<file path="src/rtl/mips_fetch_pkg.sv">
// Shared fetch-path constants: FSM state encoding, PC step, halt opcode, counter width.
package mips_fetch_pkg;
  localparam logic [1:0] ST_BOOT = 2'd0;
  localparam logic [1:0] ST_RUN  = 2'd1;
  localparam logic [1:0] ST_HALT = 2'd2;

  localparam int          PC_STEP        = 4;
  localparam logic [31:0] DEF_HALT_INSTR = 32'hFFFF_FFFF;
  localparam int          FETCH_CNT_W    = 16;
endpackage

</file>
<file path="src/rtl/fetch_pc_sel.sv">
// Next fetch-address mux (reset/boot/redirect/stall/halt/increment); purely combinational, 0 cycles.
// Backpressure: stall or an accepted halt word re-presents pc_f so the ROM output stays put.
module fetch_pc_sel
  import mips_fetch_pkg::*;
#(
  parameter int                    ADDR_WIDTH = 10,
  parameter logic [ADDR_WIDTH-1:0] RESET_PC   = '0
) (
  input  logic                  reset,
  input  logic [1:0]            state,
  input  logic [ADDR_WIDTH-1:0] pc_f,
  input  logic                  stall,
  input  logic                  redirect_valid,
  input  logic [ADDR_WIDTH-1:0] redirect_target,
  input  logic                  halt_hit,
  output logic [ADDR_WIDTH-1:0] next_pc
);
  localparam logic [ADDR_WIDTH-1:0] STEP       = ADDR_WIDTH'(PC_STEP);
  localparam logic [ADDR_WIDTH-1:0] ALIGN_MASK = ~ADDR_WIDTH'(3);

  // Increment relies on natural truncation for the modulo 2^ADDR_WIDTH wrap.
  always_comb begin
    next_pc = pc_f;
    if (reset || state == ST_BOOT) begin
      next_pc = RESET_PC;
    end else if (state == ST_RUN) begin
      if (redirect_valid)
        next_pc = redirect_target & ALIGN_MASK;
      else if (stall || halt_hit)
        next_pc = pc_f;
      else
        next_pc = pc_f + STEP;
    end
  end
endmodule

</file>
<file path="src/rtl/instr_fetch_unit.sv">
// PC/fetch sequencer in front of a sync-read ROM; one boot bubble after reset, then zero-bubble fetch.
// Backpressure: stall holds if_pc/if_instr steady; redirect squashes the current word and wins over stall.
module instr_fetch_unit
  import mips_fetch_pkg::*;
#(
  parameter int                    ADDR_WIDTH = 10,
  parameter int                    DATA_WIDTH = 32,
  parameter logic [ADDR_WIDTH-1:0] RESET_PC   = '0,
  parameter logic [DATA_WIDTH-1:0] HALT_INSTR = DEF_HALT_INSTR
) (
  input  logic                   clock,
  input  logic                   reset,
  input  logic                   stall,
  input  logic                   redirect_valid,
  input  logic [ADDR_WIDTH-1:0]  redirect_target,
  output logic [ADDR_WIDTH-1:0]  imem_address,
  input  logic [DATA_WIDTH-1:0]  imem_q,
  output logic                   if_valid,
  output logic [ADDR_WIDTH-1:0]  if_pc,
  output logic [DATA_WIDTH-1:0]  if_instr,
  output logic                   halted,
  output logic                   misalign_err,
  output logic [FETCH_CNT_W-1:0] fetch_count
);
  logic [1:0]            state;
  logic [ADDR_WIDTH-1:0] pc_f;
  logic                  accept;
  logic                  halt_hit;

  // Outputs are gated by reset so the register contents are invisible while reset is held.
  assign if_valid = (state == ST_RUN) && !reset && !redirect_valid;
  assign halted   = (state == ST_HALT) && !reset;
  assign if_pc    = pc_f;
  assign if_instr = imem_q;
  assign accept   = if_valid && !stall;
  assign halt_hit = accept && (imem_q == HALT_INSTR);

  fetch_pc_sel #(
    .ADDR_WIDTH (ADDR_WIDTH),
    .RESET_PC   (RESET_PC)
  ) u_pc_sel (
    .reset           (reset),
    .state           (state),
    .pc_f            (pc_f),
    .stall           (stall),
    .redirect_valid  (redirect_valid),
    .redirect_target (redirect_target),
    .halt_hit        (halt_hit),
    .next_pc         (imem_address)
  );

  always_ff @(posedge clock) begin
    if (reset) begin
      state        <= ST_BOOT;
      pc_f         <= RESET_PC;
      fetch_count  <= '0;
      misalign_err <= 1'b0;
    end else begin
      case (state)
        ST_BOOT: state <= ST_RUN;
        ST_RUN:  if (halt_hit) state <= ST_HALT;
        ST_HALT: state <= ST_HALT;
        default: state <= ST_BOOT;
      endcase
      // pc_f tracks the address the ROM just registered, so q always pairs with pc_f.
      pc_f <= imem_address;
      if (accept)
        fetch_count <= fetch_count + 1'b1;
      misalign_err <= redirect_valid && (redirect_target[1:0] != 2'b00) && (state == ST_RUN);
    end
  end
endmodule

</file>
<file path="config.mk">
export PLATFORM = ihp-sg13g2
export DESIGN_NAME = instr_fetch_unit
export DESIGN_NICKNAME = d
export VERILOG_FILES = /design/src/rtl/mips_fetch_pkg.sv /design/src/rtl/fetch_pc_sel.sv /design/src/rtl/instr_fetch_unit.sv
export SDC_FILE = /design/constraint.sdc
export NUM_CORES = 1
export LEC_CHECK = 0
export BUFFER_PORTS_ARGS = -buffer_cell sg13g2_buf_2
export CAP_MARGIN = 10
export CORE_ASPECT_RATIO = 1.2
export CORE_UTILIZATION = 35
export CTS_CLUSTER_SIZE = 8
export DETAILED_ROUTE_END_ITERATION = 10
export HOLD_SLACK_MARGIN = 0.12
export PLACE_DENSITY = 0.62
export SLEW_MARGIN = 20
export SYNTH_ARGS = -nofsm -noshare
export SYNTH_HDL_FRONTEND = slang
export SYNTH_SLANG_ARGS = --single-unit
</file>
<file path="constraint.sdc">
create_clock -name clock -period 3.3 [get_ports clock]
set_input_delay 0.165 -clock clock [delete_from_list [all_inputs] [get_ports clock]]
set_output_delay 0.165 -clock clock [all_outputs]
set_load 0.005 [all_outputs]
</file>
After elaboration in Yosys (flattened, before gate mapping)
Index checks and enable logic that the tools add are counted.

cells by class
  muxes and demuxes = 6
  $add $sub $neg = 2
  reduce and logical (&&, ||, !) cells = 14
  eq/ne operators = 4

operators with widths
  cell                                                              count
  10-bit two-way mux                                                4
  32-bit == test (second input constant)                            1
  16-bit by 1-bit adder with 16-bit output (second input constant)  1
  10-bit by 3-bit adder with 10-bit output (second input constant)  1
  1-bit logical AND                                                 7
  2-bit case mux with 3 select lines                                1
  1-bit zero test                                                   3
  2-bit by 1-bit == test with 1-bit output (second input constant)  1
  2-bit == test (second input constant)                             1
  2-bit zero test                                                   1
  1-bit logical OR                                                  2
  2-bit two-way mux                                                 1
  2-bit by 1-bit != test with 1-bit output (second input constant)  1
  2-bit nonzero test                                                1

storage, ports and cells
  input bits = 46
  output and inout port bits = 71
  flip-flop bits (word level) = 29

Longest topological paths before layout
Gate-level depths: netlist of the first run.

  depth in word-level cells = 10
  gate-level depth with buffers = 7
  mapped depth without buffers = 5

Hierarchy
A second synthesis of the first run with hierarchy kept.

unflattened totals
  cells, all modules = 247
  area total of the unflattened synthesis = 3603.2 sq um

by module, submodules not included
  module            cells an instance  instances  area each (sq um)
  instr_fetch_unit  174                1          2846.8
  fetch_pc_sel      73                 1          756.4

Worst setup path before layout of the first run
Ideal clock, no wire load.

  kind = register -> register
  start = register state[0]
  end = register fetch_count[15]
  data arrival time = 1108 ps
  clock period less this slack = 1230 ps
  setup time = 122 ps
  stages on the path, launching flop included = 6
  setup slack = 2070 ps
  path through = dfrbpq_1 -> nor2b_2 -> nand4_1 -> nor4_2 -> and3_1 -> mux2_1

on the way
  cells in the longest elaborated chain, start to end = 4

RTL lines
  what                                      line                    source
  from (decl)                               instr_fetch_unit.sv:25  logic [1:0] state;
  from (signal assigned)                    instr_fetch_unit.sv:54  state <= ST_BOOT;
  from (signal assigned)                    instr_fetch_unit.sv:60  ST_BOOT: state <= ST_RUN;
  from (signal assigned)                    instr_fetch_unit.sv:61  ST_RUN: if (halt_hit) state <= ST_HALT;
  2-bit by 1-bit == test with 1-bit output  instr_fetch_unit.sv:31  assign if_valid = (state == ST_RUN) && !reset && !redirect_valid;
  1-bit logical AND (2 in series)           instr_fetch_unit.sv:31
  1-bit logical AND                         instr_fetch_unit.sv:35  assign accept = if_valid && !stall;
  to (signal assigned)                      instr_fetch_unit.sv:68  fetch_count <= fetch_count + 1'b1;
  to (decl)                                 instr_fetch_unit.sv:23  output logic [FETCH_CNT_W-1:0] fetch_count

Every way passes these cells.
A chain may end at the register's enable or synchronous reset.

Final worst setup path of the first run
  start = register state[0]
  end = output imem_address[3]

on the way
  cells in the longest elaborated chain, start to end = 10
  elaborated cells on any way between the ends = 12

RTL lines
  what                                      line                                        source
  2-bit by 1-bit == test with 1-bit output  fetch_pc_sel.sv:26, instr_fetch_unit.sv:31
  1-bit logical AND (2 in series)           instr_fetch_unit.sv:31
  1-bit logical AND                         instr_fetch_unit.sv:35
  1-bit logical AND                         instr_fetch_unit.sv:36                      assign halt_hit = accept && (imem_q == HALT_INSTR);
  1-bit logical OR                          fetch_pc_sel.sv:29                          else if (stall || halt_hit)
  10-bit two-way mux                        fetch_pc_sel.sv:29
  10-bit two-way mux                        fetch_pc_sel.sv:27                          if (redirect_valid)
  10-bit two-way mux                        fetch_pc_sel.sv:26                          end else if (state == ST_RUN) begin
  10-bit two-way mux *                      fetch_pc_sel.sv:24                          if (reset || state == ST_BOOT) begin
  to (decl)                                 instr_fetch_unit.sv:16                      output logic [ADDR_WIDTH-1:0] imem_address,

Every way passes the cells marked *; elsewhere a longest branch is shown, timed or not.

==> results_dict.tcl, run 1 <==
set metrics [dict create \
    grt_remaining_overflow 0 \
    synth-seq-cells 29 \
    clk_latency_ns 0.23 \
    ys_seq_area_frac 0.389 \
    grt_max_degree 9 \
    cts_tree "done" \
    numPortBuffers 116 \
    crit_required_ns 3.13 \
    dr_total_vias 2037 \
    fmax_mhz 554 \
    fillCellCount 638 \
    yosysUniqueCellTypes 31 \
    yosysWarnings 1 \
    fin_crit_ns 1.80 \
    fin_cells 383 \
    timing_worst_slew_pin_value_ns 0.406 \
    seqPwrFrac 0.641 \
    core_area_um2 10200 \
    cp-end-kind "primary output" \
    synthTopCellsByArea "dfrbpq_1 (39%), buf_1 (7.9%), nor2_1 (5.4%), nand4_1 (4.8%), and4_1 (3.6%)" \
    post-place-cells 369 \
    grt_pass1_vias 2122 \
    drive_gt1_frac 0.342 \
    period_share 0.547 \
    path_class "reg2out" \
    yosysMostFrequentCell "buf_1" \
    yosysTopAreaCell "dfrbpq_1" \
    grt_antenna_before_repair 0 \
    intPower_uw 623 \
    fin_tns_setup_ns 0 \
    maxSlewViolCount 0 \
    finalHoldViolCount 0 \
    final-seq-area_um2 1420 \
    drv_fanout 0 \
    drtPass1Iterations 4 \
    finalCoreUtilization 0.473 \
    globalplace.congestion 0.589 \
    dpl_cell_area_um2 4620 \
    grt.total_usage 0.0689 \
    ctsHtreeMaxLevel 3 \
    final_nets 428 \
    final_area_um2 4800 \
    cts_setup_buffers 0 \
    cts_made_buffers 9 \
    syn_area_um2 3650 \
    ys.flop_type "dfrbpq_1" \
    p_clk_frac 0.254 \
    vdd_drop_max_uv 992 \
    skew_ns 0.00536 \
    p_leak_nw 354 \
    rows 29 \
    comb_power_share 0.106 \
    reg2reg_depth 5 \
    syn_to_final_growth_pct 31.4 \
    finalWirelength_um 9340 \
    rsz0062_at_grt "false" \
    multi_input_area_um2 1840 \
    tap_cells 0 \
    clk_transition_reported_paths_ns 0.04 \
    critPathArrivalTime_ns 1.64 \
    synth_top_area_share 0.389 \
    slew-limit-headroom 0.838 \
    fin_ws_ns 1.50 \
    antenna_cells 0 \
    final_antenna_net_count 0 \
    dieArea_um2 18800 \
    pin_count 117 \
    power_switching_uw 133 \
    cts_num_sinks 29 \
    ys_top_cells_by_count "buf_1 (40), dfrbpq_1 (29), nor2_1 (27)" \
    die_w_um 128 \
    grt_pass1_wl_um 14000 \
    wl_per_cell_um 24.4 \
    outcome "completed" \
    whs_path_depth 2 \
    post_synth.cell_area_avg_um2 14.1 \
    cts_buffer_depth 2 \
    clockRootBuffer "buf_4" \
    synthCells 260 \
    start_util 0.360 \
    drt_first_iter_violations 79 \
    netSwitchingFraction 0.176 \
    drcViolationCount 0 \
    dpl_worst_slack_ns 1.70 \
    vias_per_cell 5.32 \
    dp.final_hpwl_um 7850 \
    start_kind "flop" \
    powerDensity_nw_per_um2 158 \
    setup_viol 0 \
    drv_cap 0 \
    cp_max_fo 8 \
    hp-class "in2reg" \
    die-height_um 147 \
]
per-stage QoR:
| stage | total power, mW | hold slack, ns |
|---|---|---|
| 2_1_floorplan | 0.528 | 0.272 |
| 6_report | 0.756 | 0.126 |
| 3_5_place_dp | 0.569 | 0.278 |
| 3_3_place_gp | 0.568 | 0.278 |
| 5_1_grt | 0.790 | 0.126 |
| 4_1_cts | 0.765 | 0.125 |
power groups by stage:
stage	clock (mW)	sequential (mW)	combinational [mW]
after floorplan	0	0.489	0.0389
after global placement	0	0.490	0.0780
after detailed placement	0	0.490	0.0789
after CTS	0.200	0.484	0.0805
after global routing	0.217	0.485	0.0887
final	0.192	0.485	0.0798
layout make-up:
| class | instances | area share |
|---|---|---|
| repair buffers | 126 | 0.238 |
| flip-flops and latches | 29 | 0.296 |
| inverters | 7 | 0.00794 |
| clock buffers | 9 | 0.0272 |
| clock inverters | 3 | 0.00340 |
| tie cells | 29 | 0.0438 |
| multi-input cells | 180 | 0.384 |
worst max-delay path, cell delays in order (launching register included):
cell and delay (ns):
dfrbpq_1 0.26, nand2b_1 0.17, nor4_2 0.23, nand4_1 0.40, a21oi_1 0.19, nor4_1 0.08
buf_2 0.09
registers in the layout, indices dropped and copies added, names as in the netlist:
register      cells
misalign_err      1
if_pc            10
state             2
fetch_count      16
cells by family (layout without fill, tap and decap cells):
group | after synthesis | count (layout) | synth area share
simple gates | 137 | 137 | 0.364
buf+inv | 50 | 145 | 0.105
flops | 29 | 29 | 0.389
compound gates | 26 | 26 | 0.0695
xor+xnor | 14 | 14 | 0.0556
mux | 3 | 3 | 0.0149
other cells | 1 | 29 | 0.00199
timing repair:
item | CTS | global route
hold buffers | 2 | 0
hold endpoints to repair | 1 | 0
gates resized for setup | 0 | 0
cells in the final DEF, fill, tap and decap left out, types with 2 or more instances in the layout:
| cell | Yosys | layout |
|---|---|---|
| buf_1 | 40 | 8 |
| nand4_1 | 16 | 16 |
| dlygate4sd3_1 | 0 | 2 |
| xor2_1 | 8 | 8 |
| and3_1 | 4 | 4 |
| nand2b_1 | 3 | 3 |
| or2_1 | 8 | 8 |
| buf_4 | 0 | 9 |
| o21ai_1 | 10 | 10 |
| xnor2_1 | 6 | 6 |
| nor4_1 | 5 | 5 |
| and4_1 | 9 | 9 |
| a21oi_1 | 8 | 8 |
| nor4_2 | 2 | 2 |
| nor2_1 | 27 | 27 |
| nand3b_1 | 2 | 2 |
| nand3_1 | 14 | 14 |
| a21o_1 | 2 | 2 |
| nor3_1 | 8 | 8 |
| dfrbpq_1 | 29 | 29 |
| nor2b_1 | 10 | 10 |
| inv_1 | 7 | 10 |
| tiehi | 1 | 29 |
| and2_1 | 14 | 14 |
| nand2_1 | 10 | 10 |
| nor2b_2 | 2 | 2 |
| buf_2 | 1 | 116 |
| a22oi_1 | 6 | 6 |
| mux2_1 | 3 | 3 |
per-layer routing:
layer   routed length [µm]  track usage  vias to the layer above  share of wire
Metal1                   -            -                     1107              -
Metal5                   0            0                        -              0
Metal4                 146      0.00171                        0          0.016
Metal2                5210        0.172                      899           0.56
Metal3                3980        0.108                       31           0.43
final timing paths:
path                               from                           end  slack, ns
setup / recovery  state[0]$_SDFFE_PP0P_               imem_address[3]       1.50
hold / removal                    reset  fetch_count[13]$_SDFFE_PP0P_       0.13
setup reg to reg  state[0]$_SDFFE_PP0P_           if_pc[4]$_SDFF_PP0_       1.85
hold reg to reg     if_pc[0]$_SDFF_PP0_           if_pc[0]$_SDFF_PP0_       0.29
Note: power is estimated with default switching activity, not from simulation.
==> inputs of run 2 (changes only) <==
Settings changed: ABC_AREA set to 1, PLACE_DENSITY 0.62 to 0.66.
Clock period 3.3 ns to 1.65 ns, I/O delays scaled along.
==> run 2 against run 1 <==
Compared with the run above:
- cell count is 3.7% higher
- highest routed layer is now Metal5
- hold slack gained 0.032 ns
- critical endpoint is now imem_address[4]
- total power increased by 110%
- clock-buffer cell count is the same
- critical path type unchanged
==> results_dict.tcl, run 2 <==
set metrics [dict create \
    wl_per_cell_um 21.3 \
    cts_made_buffers 9 \
    power_switching_uw 289 \
    yosysWarnings 1 \
    start_kind "flop" \
    drv_cap 0 \
    pin_count 117 \
    finalCoreUtilization 0.531 \
    yosysTopAreaCell "dfrbpq_1" \
    timing_worst_slew_pin_value_ns 0.191 \
    cp.depth 13 \
    finalHoldViolCount 0 \
    largest_register "fetch_count" \
    outcome "completed" \
    synth-seq-cells 29 \
    grt_remaining_overflow 0 \
    path_buf_inv 5 \
    die_w_um 123 \
    hp-class "in2reg" \
    maxSlewViolCount 0 \
    vias_per_cell 4.86 \
    final_antenna_net_count 0 \
    crit_path_max_incr_delay_ns 0.19 \
    critPathArrivalTime_ns 1.50 \
    drive_gt1_frac 0.388 \
    fmax_mhz 632 \
    grt_max_degree 9 \
    p_clk_frac 0.244 \
    dpl_worst_slack_ns 0.0901 \
    clk_transition_reported_paths_ns 0.04 \
    grt_antenna_before_repair 0 \
    slew-limit-headroom 0.924 \
    numPortBuffers 116 \
    powerDensity_nw_per_um2 330 \
    clockRootBuffer "buf_4" \
    ys_top_cells_by_count "buf_1 (38), nand2_1 (34), nor2_1 (34)" \
    power_mw 1.56 \
    whs_ns 0.158 \
    p_leak_nw 278 \
    core_area_um2 8920 \
    yosysUniqueCellTypes 23 \
    syn_area_um2 3230 \
    metal2_length_um 4340 \
    layout_common_cells "buf_2 (117), nand2_1 (33), nor2_1 (31)" \
    post_synth.cell_area_avg_um2 12.9 \
    dpl_cell_area_um2 4310 \
    wl_metal3_um 3910 \
    cp_max_fo 3 \
    netSwitchingFraction 0.186 \
    syn_to_final_growth_pct 46.4 \
    ys_seq_area_frac 0.440 \
    fin_tns_setup_ns 0 \
    grt_pass1_vias 1887 \
    drtPass1Iterations 4 \
    skew_ns 0.00422 \
    dieArea_um2 17200 \
    crit_required_ns 1.57 \
    fin_crit_ns 1.58 \
    grt.total_usage 0.0670 \
    slowest_stage "dfrbpq_2" \
    seqPwrFrac 0.627 \
    final_area_um2 4730 \
    cts_num_sinks 29 \
    vdd_drop_max_uv 2390 \
    drt_first_iter_violations 69 \
    drcViolationCount 0 \
    whs_path_depth 4 \
    path_class "reg2out" \
    synthTopCellsByArea "dfrbpq_1 (44%), buf_1 (8.5%), nand2_1 (7.6%), nor2_1 (7.6%), a21oi_1 (5.9%)" \
    cp_cell_sequence "inv_2 > nor2_2 > nand2_2 > nor3_2 > nand3_1 > nand4_1 > buf_2 > buf_8 > nor2_1 > inv_1 > nand3_1 > a21oi_2 > buf_2" \
    dr_total_vias 1928 \
    synth_top_area_share 0.440 \
    largest_register_ffs 16 \
    antenna_cells 0 \
    fin_ws_ns 0.0668 \
    setup_viol 0 \
    globalplace.congestion 0.606 \
    clk_latency_ns 0.22 \
    rsz0062_at_grt "true" \
    layout_commonest_cell "buf_2" \
    final_nets 442 \
    ctsHtreeMaxLevel 3 \
    comb_power_share 0.129 \
    ys.flop_type "dfrbpq_1" \
    routed-wl-metal4_um 216 \
    tap_cells 0 \
    cts_buffer_depth 2 \
    fin_cells 397 \
    cp_top_family "simple AND/OR/NAND/NOR gates" \
    cp-end-kind "primary output" \
    dp.final_hpwl_um 6970 \
    rows 27 \
    finalWirelength_um 8470 \
    die-height_um 140 \
    period_share 0.960 \
    drv_fanout 0 \
    reg2reg_depth 17 \
    grt_pass1_wl_um 12700 \
    post-place-cells 369 \
    cts_tree "done" \
    synthCells 250 \
    start_util 0.362 \
    intPower_mw 1.27 \
    yosysMostFrequentCell "buf_1" \
]
[run 2: kinds of logic (layout without fill, tap and decap cells)]
kind of cell	Yosys count	after routing	synth area share
and+or+nand+nor	128	128	0.340
xor gates and xnor gates	1	1	0.00449
buffers and inverters	61	180	0.125
DFF	29	29	0.440
AOI/OAI and AO/OA	30	30	0.0881
other	1	29	0.00225
[run 2: final timing paths]
check	slack, ns	end	start
hold / removal	0.16	if_pc[9]$_SDFF_PP0_	redirect_valid
hold reg to reg	0.29	if_pc[1]$_SDFF_PP0_	if_pc[1]$_SDFF_PP0_
setup / recovery	0.07	imem_address[4]	state[0]$_SDFFE_PP0P_
setup reg to reg	0.09	fetch_count[14]$_SDFFE_PP0P_	state[1]$_SDFFE_PP0P_
[run 2: worst reg2reg max path, stage by stage (launching register included)]
cell and delay (ns):
dfrbpq_2 0.20, inv_2 0.04, nand2_2 0.05, nor2_2 0.06, nand3_1 0.11, nor3_2 0.13, nand2_2 0.08, nor3_2 0.12
nand2_2 0.08, nor2b_2 0.08, nand2_2 0.07, nor2b_2 0.08, nand2_2 0.06, nor2b_2 0.08, nand2_2 0.07, inv_2 0.04
nor2_2 0.03, nor3_2 0.06
[run 2: cell type report]
type	instances	area [µm²]
fill	566	4190
multi-input combinational	159	1440
sequential	29	1420
timing repair buffer	145	1370
tie	29	210
inverter	23	132
clock buffer	9	131
clock inverter	3	16.3
[run 2: what timing repair did]
item,CTS,global route
setup buffers,1,6
resized for setup,0,14
setup endpoints to repair,6,11
hold buffers,10,0
hold endpoints to repair,9,0
cloned,0,0
pin swaps,1,2
[run 2: per-layer routing]
| metal | GRT usage | share of wire | vias up |
|---|---|---|---|
| Metal5 | 0 | 0.00035 | - |
| Metal4 | 0.00332 | 0.026 | 2 |
| Metal3 | 0.106 | 0.46 | 43 |
| Metal2 | 0.167 | 0.51 | 805 |
| Metal1 | - | - | 1078 |
[run 2: power groups by stage]
stage	Combinational, mW	Clock, mW	Sequential (mW)
floorplan	0.0872	0	0.985
CTS	0.195	0.392	0.975
finish	0.201	0.381	0.978
detailed placement	0.179	0	0.986
global placement	0.175	0	0.986
global route	0.221	0.422	0.978
